$ cat src/rtl/simon_4872.sv
// Iterative SIMON block cipher engine (default SIMON 48/96), one round per clock.
// Optional macro SIMON_DECRYPT_EN adds the decrypt path and the stored round-key file.
module simon_4872 #(
    parameter int N  = 24,
    parameter int M  = 4,
    parameter int T  = 36,
    parameter int Co = 6
) (
    input  logic                 clk,
    input  logic                 nR,
    input  logic                 newKey,
    input  logic [M-1:0][N-1:0]  key,
    output logic                 loadKey,
    output logic                 doneKey,
    input  logic                 newData,
    input  logic                 enc_dec,
    input  logic [1:0][N-1:0]    inData,
    output logic                 loadData,
    output logic                 doneData,
    input  logic                 readData,
    output logic [1:0][N-1:0]    outData,
    output logic [3:0]           mode
);

    typedef enum logic [3:0] {
        IDLE   = 4'd0,
        KEYEXP = 4'd1,
        READY  = 4'd2,
        RUN    = 4'd3,
        DONE   = 4'd4
    } stateT;

    localparam logic [61:0] Z0   = 62'b11111010001001010110000111001101111101000100101011000011100110;
    localparam logic [61:0] Z1   = 62'b10001110111110010011000010110101000111011111001001100001011010;
    localparam logic [61:0] ZSEQ = (M == 3) ? Z0 : Z1;
    localparam logic [N-1:0] kConst = {{(N-2){1'b1}}, 2'b00};

    function automatic logic [N-1:0] rotl(input logic [N-1:0] v, input int s);
        return (v << s) | (v >> (N - s));
    endfunction

    function automatic logic [N-1:0] rotr(input logic [N-1:0] v, input int s);
        return (v >> s) | (v << (N - s));
    endfunction

    function automatic logic [N-1:0] roundF(input logic [N-1:0] v);
        return (rotl(v, 1) & rotl(v, 8)) ^ rotl(v, 2);
    endfunction

    // w[0] is the oldest word k[i-M], w[M-1] the newest k[i-1]
    function automatic logic [N-1:0] keyStep(input logic [M-1:0][N-1:0] w, input logic zb);
        logic [N-1:0] tmp;
        tmp = rotr(w[M-1], 3);
        if (M == 4)
            tmp = tmp ^ w[1];
        tmp = tmp ^ rotr(tmp, 1);
        return kConst ^ {{(N-1){1'b0}}, zb} ^ w[0] ^ tmp;
    endfunction

    stateT state, nextState;
    logic capKey, capData, stepKey, stepRound, finKey, finRound, ack;
    logic lastKey, lastRound, keyAdv;
    logic [Co-1:0] cnt;
    logic [5:0] zIdx;
    logic zBit;
    logic [M-1:0][N-1:0] kw;
    logic [N-1:0] xReg, yReg, nx, ny, rkSel, kNew;

    assign mode      = state;
    assign zBit      = ZSEQ[6'd61 - zIdx];
    assign kNew      = keyStep(kw, zBit);
    assign lastRound = (cnt == Co'(T - 1));

`ifdef SIMON_DECRYPT_EN
    logic [N-1:0] rk [T];
    logic encReg;
    logic [Co-1:0] decIdx;

    assign decIdx  = Co'(T - 1) - cnt;
    assign rkSel   = encReg ? rk[cnt] : rk[decIdx];
    assign lastKey = (cnt == Co'(T - 1));
    assign keyAdv  = stepKey;
`else
    logic [M-1:0][N-1:0] keyReg;
    logic unusedEncDec;

    assign unusedEncDec = enc_dec;
    assign rkSel   = kw[0];
    assign lastKey = 1'b1;
    assign keyAdv  = stepRound;
`endif

    always_comb begin
        nx = yReg ^ roundF(xReg) ^ rkSel;
        ny = xReg;
`ifdef SIMON_DECRYPT_EN
        if (!encReg) begin
            nx = yReg;
            ny = xReg ^ roundF(yReg) ^ rkSel;
        end
`endif
    end

    always_ff @(posedge clk) begin
        if (nR)
            state <= IDLE;
        else
            state <= nextState;
    end

    always_comb begin
        nextState = state;
        capKey    = 1'b0;
        capData   = 1'b0;
        stepKey   = 1'b0;
        stepRound = 1'b0;
        finKey    = 1'b0;
        finRound  = 1'b0;
        ack       = 1'b0;
        case (state)
            IDLE: begin
                if (newKey) begin
                    capKey    = 1'b1;
                    nextState = KEYEXP;
                end
            end
            KEYEXP: begin
                stepKey = 1'b1;
                if (lastKey) begin
                    finKey    = 1'b1;
                    nextState = READY;
                end
            end
            READY: begin
                if (newKey) begin
                    capKey    = 1'b1;
                    nextState = KEYEXP;
                end else if (newData) begin
                    capData   = 1'b1;
                    nextState = RUN;
                end
            end
            RUN: begin
                stepRound = 1'b1;
                if (lastRound) begin
                    finRound  = 1'b1;
                    nextState = DONE;
                end
            end
            DONE: begin
                if (readData) begin
                    ack       = 1'b1;
                    nextState = READY;
                end
            end
            default: nextState = IDLE;
        endcase
    end

    always_ff @(posedge clk) begin
        if (nR) begin
            loadKey  <= 1'b0;
            doneKey  <= 1'b0;
            loadData <= 1'b0;
            doneData <= 1'b0;
            outData  <= '0;
            cnt      <= '0;
            zIdx     <= '0;
        end else begin
            loadKey  <= capKey;
            loadData <= capData;
            if (capKey)
                doneKey <= 1'b0;
            else if (finKey)
                doneKey <= 1'b1;
            if (finRound) begin
                outData  <= {nx, ny};
                doneData <= 1'b1;
            end else if (ack) begin
                doneData <= 1'b0;
            end
            if (capKey)
`ifdef SIMON_DECRYPT_EN
                cnt <= Co'(M);
`else
                cnt <= '0;
`endif
            else if (capData)
                cnt <= '0;
            else if (stepKey || stepRound)
                cnt <= cnt + 1'b1;
            if (capKey || capData)
                zIdx <= '0;
            else if (keyAdv)
                zIdx <= (zIdx == 6'd61) ? 6'd0 : zIdx + 6'd1;
        end
    end

    always_ff @(posedge clk) begin
        if (capData) begin
            xReg <= inData[1];
            yReg <= inData[0];
        end else if (stepRound) begin
            xReg <= nx;
            yReg <= ny;
        end
    end

`ifdef SIMON_DECRYPT_EN
    // Schedule expanded once into the file; the window holds the last M words
    always_ff @(posedge clk) begin
        if (capData)
            encReg <= enc_dec;
        if (capKey)
            kw <= key;
        else if (stepKey)
            kw <= {kNew, kw[M-1:1]};
    end

    always_ff @(posedge clk) begin
        if (capKey) begin
            for (int i = 0; i < M; i++)
                rk[i] <= key[i];
        end else if (stepKey) begin
            rk[cnt] <= kNew;
        end
    end
`else
    // Round keys regenerated on the fly from the saved key each block
    always_ff @(posedge clk) begin
        if (capKey)
            keyReg <= key;
        if (capData)
            kw <= keyReg;
        else if (stepRound)
            kw <= {kNew, kw[M-1:1]};
    end
`endif

endmodule

$ cat config.mk
export PLATFORM = ihp-sg13g2
export DESIGN_NAME = simon_4872
export DESIGN_NICKNAME = d
export VERILOG_FILES = /design/src/rtl/simon_4872.sv
export SDC_FILE = /design/constraint.sdc
export NUM_CORES = 1
export LEC_CHECK = 0
export BUFFER_PORTS_ARGS = -buffer_cell sg13g2_buf_1
export CORE_MARGIN = 24
export CORE_UTILIZATION = 50
export DETAILED_ROUTE_END_ITERATION = 7
export PLACE_DENSITY_LB_ADDON = 0.3
export SYNTH_ARGS = -nofsm -noshare
export SYNTH_HDL_FRONTEND = slang
export SYNTH_SLANG_ARGS = --single-unit
$ cat constraint.sdc
create_clock -name clk -period 1.1 [get_ports clk]
set_input_delay 0.22 -clock clk [delete_from_list [all_inputs] [get_ports clk]]
set_output_delay 0.22 -clock clk [all_outputs]
set_load 0.02 [all_outputs]
Yosys cells after proc, flatten, opt, wreduce, memory -nomap -nowiden:

Memories as Yosys holds them, arrays and structs flattened.
Cells that the tools add are included.

* $lt $le $gt $ge: 1
* bitwise logic cells: 13
* mux-type cells: 27
* reduce and logical (&&, ||, !) cells: 10
* $add $sub $neg: 3
* eq/ne operators: 10

Operators with widths (count)
* 2-to-1 mux 96 bit: 2
* XOR 24 bit: 7
* 2-to-1 mux 24 bit: 4
* bitwise AND 24 bit: 1
* bitwise OR 21 x 24 -> 24 bit: 1
* bitwise OR 23 x 24 -> 24 bit: 1
* bitwise OR 24 x 1 -> 24 bit: 1
* bitwise OR 24 x 2 -> 24 bit: 1
* bitwise OR 24 x 8 -> 24 bit: 1
* 2-to-1 mux 4 bit: 5
* case mux 4 bit (5 select lines): 1
* 2-to-1 mux 1 bit: 14
* adder 6 x 1 -> 6 bit (second input constant): 2
* equality test 6 bit (second input constant): 2
* equality test 4 x 2 -> 1 bit (second input constant): 2
* < comparator 6 x 7 -> 1 bit (second input constant): 1
* 2-to-1 mux 6 bit: 1
* inequality test 2 bit (second input constant): 3
* OR reduction 2 bit: 3
* subtractor 6 bit (first input constant): 1
* equality test 4 x 1 -> 1 bit (second input constant): 1
* equality test 4 x 3 -> 1 bit (second input constant): 1
* zero test 4 bit: 1
* AND reduction 4 bit: 1
* other kinds (4): 6

* output and inout bits: 56
* input bits: 150
* memories kept: 1
* flip-flop bits (word level): 308
* ROM bits: 64
* logic and storage cells: 84

Memory list
* (no name shown): words 64, bits a word 1, read ports 1, clocked after Yosys merged registers in 0, write ports 0, RTL line 70 `assign zBit = ZSEQ[6'd61 - zIdx];`

Longest topological paths before layout:

Gate-level depths: netlist of the first run.

* depth in word-level cells: 7
* mapped depth: 11
* gate-level depth less buffers: 6

Worst setup path after synthesis of the first run:

No wires, ideal clock.

* path kind: flip-flop to flip-flop
* start point: register state[0], in the netlist mode[0]
* end point: register outData[46] (netlist bit)
* cell stages (with the launch flop): 12
* setup slack: -126 ps
* data required time: 978 ps
* arrival: 1104 ps
* path buffers: 5
* library setup time: 122 ps
* clock period less this slack: 1226 ps
* cell sequence: dfrbpq_1 buf_8 nor2b_2 and2_1 buf_8 buf_16 nand2_2 buf_8 buf_4 nor2_2 a21oi_1 nor2_1

* longest elaborated chain between the ends: 2

Ends and longest elaborated chain
* from (decl): RTL line 60 `stateT state, nextState;`
* from (signal assigned): RTL line 108 `state <= nextState;`
* equality test 4 x 2 -> 1 bit: RTL line 120 `case (state)`
* 2-to-1 mux 1 bit: RTL line 120
* to (signal assigned): RTL line 177 `outData <= {nx, ny};`
* to (decl): RTL line 21 `output logic [1:0][N-1:0] outData,`

Every way passes these cells.
A chain may end at the register's enable or synchronous reset.

Final worst setup path of the first run:

* start point: register state[1], in the netlist mode[1]
* end point: register kw[38] (netlist bit)

* longest elaborated chain between the ends: 3
* elaborated cells on any way between the ends: 6
* those cells by class: eq/ne: 2; mux: 3; reduce/logical: 1

Ends and longest elaborated chain
* equality test 4 x 2 -> 1 bit: RTL line 120
* 2-to-1 mux 1 bit: RTL line 120
* 2-to-1 mux 96 bit / nonzero test 2 bit (equally long branches)
* to (signal assigned): RTL line 234 `kw <= keyReg;`
* to (signal assigned): RTL line 236 `kw <= {kNew, kw[M-1:1]};`
* to (decl): RTL line 66 `logic [M-1:0][N-1:0] kw;`

Several ways; a longest one is shown, not always the timed one.

==> results of run 1 <==
==> registers in the layout, summed over array words and instances, names as in the netlist <==
register and count:
doneKey 1, kw 72, outData 48, yReg 24, mode 3, zIdx 6, rkSel 24, doneData 1
cnt 6, ny 24, loadKey 1, loadData 1, keyReg 96
==> logic make-up (layout without fill, tap and decap cells) <==
| group | after synthesis | count (layout) | share of synthesized area |
|---|---|---|---|
| compound gates | 364 | 364 | 0.1388 |
| flops | 307 | 307 | 0.5832 |
| buf+inv | 215 | 600 | 0.06600 |
| simple gates | 182 | 182 | 0.05833 |
| xor+xnor | 152 | 152 | 0.08556 |
| mux | 96 | 96 | 0.06754 |
| other cells | 2 | 308 | 0.0005629 |
==> power groups by stage <==
stage	registers, mW	clock network [mW]	logic (mW)
after floorplan	19.7	0	6.24
after global placement	20.7	0	7.39
after detailed placement	20.7	0	7.54
after CTS	20.6	9.25	7.71
after global routing	20.9	9.63	8.62
final	20.6	9.16	7.90
==> cell usage in the layout, fill, tap and decap left out, drive strengths merged, types with 28 or more instances in the layout <==
cell type,count
buf,495
a21oi,56
nand2,84
xnor2,124
dfrbpq,307
nor2,67
tiehi,307
o21ai,157
a22oi,147
mux2,96
inv,105
xor2,28
==> area by class of cell <==
class	instances	area (um^2)	share of cell area
Clock buffer	50	2072	0.05957
Inverter	105	571.5	0.01643
Multi-Input combinational cell	794	9301	0.2674
Sequential cell	307	15050	0.4327
Tie cell	308	2235	0.06426
Timing Repair Buffer	445	5552	0.1596
==> metal layers <==
metal,wire length [um],share of wire
Metal2,28460,0.51
Metal4,1745,0.031
Metal5,8,0.00014
Metal3,25220,0.45
==> critical path, cell delays in order (launching register included) <==
cell and delay, ns:
dfrbpq_2 0.20, nand2_2 0.06, nor4_2 0.17, buf_8 0.15, or2_2 0.19, buf_8 0.14
buf_16 0.08, o21ai_1 0.06
==> per-stage QoR <==
step                TNS (ns)  cells  hold slack, ns  area [um^2]
finish                -7.641   2009         0.09939        34780
global route          -24.74   2009         0.06494        34780
CTS                   -6.379   1999         0.06742        33840
detailed placement    -38.57   1928          0.2812        31020
floorplan             -5.467   1624          0.2782        28360
global placement      -31.13   1928          0.2784        31020
==> timing repair <==
action                                  4_1_cts  5_1_grt
pin swaps                                    17       17
endpoints found under the setup margin      276      292
setup buffers                                23       16
resized for setup                            70      104
gates cloned                                  0        0
==> path summary, 6_finish.rpt <==
path | depth (start not counted) | slack, ns | from | endpoint
worst max-delay path | 7 | -0.08 | mode[1] | kw[38]
worst min-delay path | 2 | 0.1 | key[22] | keyReg[22]
worst max register to register | 7 | -0.08 | mode[1] | kw[38]
worst min register to register | 2 | 0.29 | outData[3] | outData[3]
==> results_dict.tcl, run 1 <==
set metrics [dict create \
    status "finished with violations" \
    violations "negative setup slack" \
    netlist_area_um2 25790 \
    critPathKind "flop to flop" \
    drv_fanout 0 \
    ys_warn_count 1 \
    grt_overflow 0 \
    min_path_type "primary input to flop" \
    h-tree-depth 3 \
    report.final.slew_viol_count 0 \
    grt_usage 0.09301 \
    cp-end-kind "flop" \
    first_pass_iters 5 \
    worst_pin_slew_ns 0.2229 \
    skew_ns 0.009774 \
    viasPerCell 5.464 \
    ys_seq_elements 307 \
    synthCells 1318 \
    synth_ff_type "dfrbpq_1" \
    nNetsFinal 2159 \
    cp.arrival_ns 1.36 \
    netlist.top_cell.by_area "dfrbpq_1" \
    taps 0 \
    area_growth_pct 34.86 \
    hpwlAfterDp_um 44010 \
    cts_root_buf "buf_8" \
    leakagePower_nw 1280 \
    maxCapViolCount 0 \
    crit_fanout 8 \
    synthTopCellsByCount "307 x dfrbpq_1, 157 x o21ai_1, 147 x a22oi_1, 124 x xnor2_1, 105 x inv_1" \
    io_pins 206 \
    drc 0 \
    final_util 0.6870 \
    seqPwrFrac 0.547 \
    grt_first_pass_wirelength_um 82410 \
    slew_headroom 0.9111 \
    syn_avg_cell_area_um2 19.57 \
    dp_worst_setup_slack_ns -0.2953 \
    cp-start-kind "flop" \
    required_ns 1.28 \
    gp_congestion 0.5588 \
    fin_crit_sh 1.075 \
    grt_max_degree 9 \
    die_x_um 275.1 \
    p_clk_frac 0.243 \
    cts.sinks 307 \
    n_antenna_cell 0 \
    holdBufCountCts 0 \
    numCtsBuffers 48 \
    dr_total_vias 10980 \
    drt-initial-drc-count 547 \
    synthTopCellsByArea "dfrbpq_1 58%, xnor2_1 7.0%, mux2_1 6.8%" \
    internal-power_mw 28.60 \
    antenna_found_initial 0 \
    clk_path_buf_depth 3 \
    ant_nets 0 \
    wl_per_cell_um 27.60 \
    power.total_mw 37.67 \
    initial_core_util 0.5094 \
    cts.clk_slew.worst_paths_ns 0.03 \
    rsz0062_at_grt "true" \
    grtUsagemetal3 0.1558 \
    cts_tree "done" \
    peakVddDrop_uv 27720 \
    dieArea_um2 75690 \
    use_metal2 0.2210 \
    yosysMostFrequentCell "dfrbpq_1" \
    num_rows 59 \
    synth_seq_area_share 0.5832 \
    clkLatencyLatePin_ns 0.31 \
    core-area_um2 50630 \
    grt_pass1_vias 11620 \
    hold_violations 0 \
    sw_frac_of_total 0.2408 \
    min_period_ns 1.183 \
    yosys.area.top_type_share 0.5832 \
    finalWirelength_um 55440 \
    die_y_um 275.1 \
    grt_use_metal4 0.001690 \
    final_layout_size_suffix_gt1_frac 0.1439 \
    timing.fmax_mhz 845.4 \
    powerDensity_nw_per_um2 1083 \
    synthDistinctLibCells 33 \
    grt-busiest-layer "Metal2" \
    pwr-share-comb 0.210 \
    report.final.setup_viol 175 \
    port_buffers 203 \
    setup_ws_ns -0.08290 \
    p_sw_mw 9.073 \
    nFillCells 2264 \
]
Note: power is estimated with default switching activity, not from simulation.
==> inputs of run 2 (changes only) <==
--- a/config.mk
+++ b/config.mk
@@ -7,7 +7,8 @@
 export LEC_CHECK = 0
 export BUFFER_PORTS_ARGS = -buffer_cell sg13g2_buf_1
 export CORE_MARGIN = 24
-export CORE_UTILIZATION = 50
+export CORE_UTILIZATION = 52
+export CTS_CLUSTER_SIZE = 7
 export DETAILED_ROUTE_END_ITERATION = 7
 export PLACE_DENSITY_LB_ADDON = 0.3
 export SYNTH_ARGS = -nofsm -noshare
==> results_dict.tcl, run 2 (synthesis gave the netlist of run 1 again) <==
set metrics [dict create \
    status "finished with violations" \
    violations "negative setup slack" \
    die_x_um 270.7 \
    cts_root_buf "buf_8" \
    power.total_mw 38.87 \
    p_sw_mw 9.344 \
    whs_ns 0.08672 \
    final_layout_size_suffix_gt1_frac 0.1548 \
    largest_register_ffs 96 \
    grt_pass1_vias 11520 \
    n_antenna_cell 0 \
    drv_fanout 0 \
    regMostFlops "keyReg" \
    final_common_cell "tiehi" \
    timing.fmax_mhz 838.1 \
    dieArea_um2 73290 \
    cts.sinks 307 \
    rsz0062_at_grt "true" \
    min_path_type "primary input to flop" \
    core-area_um2 48720 \
    crit_fanout 8 \
    wl_metal4_um 2158 \
    clk_path_buf_depth 3 \
    cts.clk_slew.worst_paths_ns 0.03 \
    worst_pin_slew_ns 0.2378 \
    port_buffers 203 \
    area_growth_pct 36.59 \
    dr_total_vias 11170 \
    grt_usage 0.09651 \
    grt_max_degree 9 \
    drt-metal2-wl_um 29030 \
    p_clk_frac 0.266 \
    antenna_found_initial 0 \
    ant_nets 0 \
    num_rows 58 \
    peakVddDrop_uv 31460 \
    first_pass_iters 5 \
    h-tree-depth 3 \
    seqPwrFrac 0.530 \
    taps 0 \
    cts_tree "done" \
    holdBufCountCts 0 \
    slew_headroom 0.9052 \
    wl_per_cell_um 27.97 \
    fin_setup_tns_ns -6.715 \
    hpwlAfterDp_um 43570 \
    numCtsBuffers 53 \
    gp_congestion 0.5501 \
    viasPerCell 5.541 \
    setup_ws_ns -0.09316 \
    hold_violations 0 \
    nNetsFinal 2159 \
    powerDensity_nw_per_um2 1103 \
    cp.arrival_ns 1.37 \
    grt_overflow 0 \
    critPathKind "flop to flop" \
    required_ns 1.27 \
    reg_top3 "keyReg x96, kw x72, outData x48" \
    drc 0 \
    fin_crit_sh 1.085 \
    grt_first_pass_wirelength_um 81770 \
    cp-end-kind "flop" \
    die_y_um 270.7 \
    finalWirelength_um 56390 \
    cp-start-kind "flop" \
    mostFrequentLayoutCells "307 x tiehi, 301 x dfrbpq_1, 294 x buf_1, 157 x o21ai_1, 147 x a22oi_1" \
    placed_cell_area_um2 30830 \
    internal-power_mw 29.52 \
    nFillCells 2047 \
    multi_input_area_um2 9351 \
    initial_core_util 0.5294 \
    final_cell_area_um2 35230 \
    ff_latch_area_um2 15050 \
    leakagePower_nw 1153 \
    metal3WireLength_um 25190 \
    drt-initial-drc-count 658 \
    report.final.setup_viol 175 \
    sw_frac_of_total 0.2404 \
    report.final.slew_viol_count 0 \
    skew_ns 0.01183 \
    pwr-share-comb 0.204 \
    maxCapViolCount 0 \
    min_period_ns 1.193 \
    io_pins 206 \
    clkLatencyLatePin_ns 0.32 \
    dp_worst_setup_slack_ns -0.4610 \
]
==> run 2: cell types whose count changed in the layout (fill, tap and decap cells not counted), sizes merged <==
cell / change
buf: +6
inv: +1
==> run 2: power by group through the flow <==
stage | Sequential [mW] | Clock, mW | Combinational [mW]
2_1_floorplan | 19.7 | 0 | 6.24
3_5_place_dp | 20.7 | 0 | 7.55
4_1_cts | 20.6 | 10.4 | 7.71
3_3_place_gp | 20.6 | 0 | 7.36
5_1_grt | 20.9 | 10.8 | 8.61
6_report | 20.6 | 10.4 | 7.92
==> run 2: through the flow <==
step / util / std cells
floorplan: - / 1624
global placement: 0.6320 / 1917
detailed placement: 0.6328 / 1922
CTS: 0.7041 / 2003
global route: 0.7231 / 2016
finish: 0.7231 / 2016
==> run 2: critical path: stages, from the launching register on <==
cell and delay [ns]:
dfrbpq_2 0.20, nor2b_2 0.09, and2_2 0.10, buf_8 0.09, or2_2 0.18, buf_16 0.11
buf_16 0.08, buf_16 0.07, o21ai_1 0.12
==> run 2: final cells by class <==
| cell class | count | area share |
|---|---|---|
| Sequential cell | 307 | 0.4272 |
| Clock inverter | 1 | 0.0001545 |
| Tie cell | 308 | 0.06345 |
| Inverter | 105 | 0.01622 |
| Clock buffer | 61 | 0.06865 |
| Timing Repair Buffer | 440 | 0.1589 |
| Multi-Input combinational cell | 794 | 0.2654 |
==> run 2: layer usage <==
| layer | part of all wire | GRT usage | vias up |
|---|---|---|---|
| Metal4 | 0.038 | 0.001239 | 2 |
| Metal1 | - | - | 5842 |
| Metal2 | 0.51 | 0.2353 | 5027 |
| Metal5 | 0.00023 | 0 | - |
| Metal3 | 0.45 | 0.1574 | 300 |
==> run 2: worst paths after layout <==
path | startpoint | to | slack (ns) | cells after the start
min reg2reg | outData[7] | outData[7] | 0.29 | 2
max | mode[0] | rkSel[1] | -0.09 | 8
max reg2reg | mode[0] | rkSel[1] | -0.09 | 8
min | key[6] | keyReg[6] | 0.09 | 2
==> run 2: repair_timing <==
action | CTS | global route
endpoints found under the setup margin | 153 | 202
setup buffers | 21 | 15
endpoints found under the hold margin | 0 | 0
pin swaps | 34 | 46
resized for setup | 102 | 94
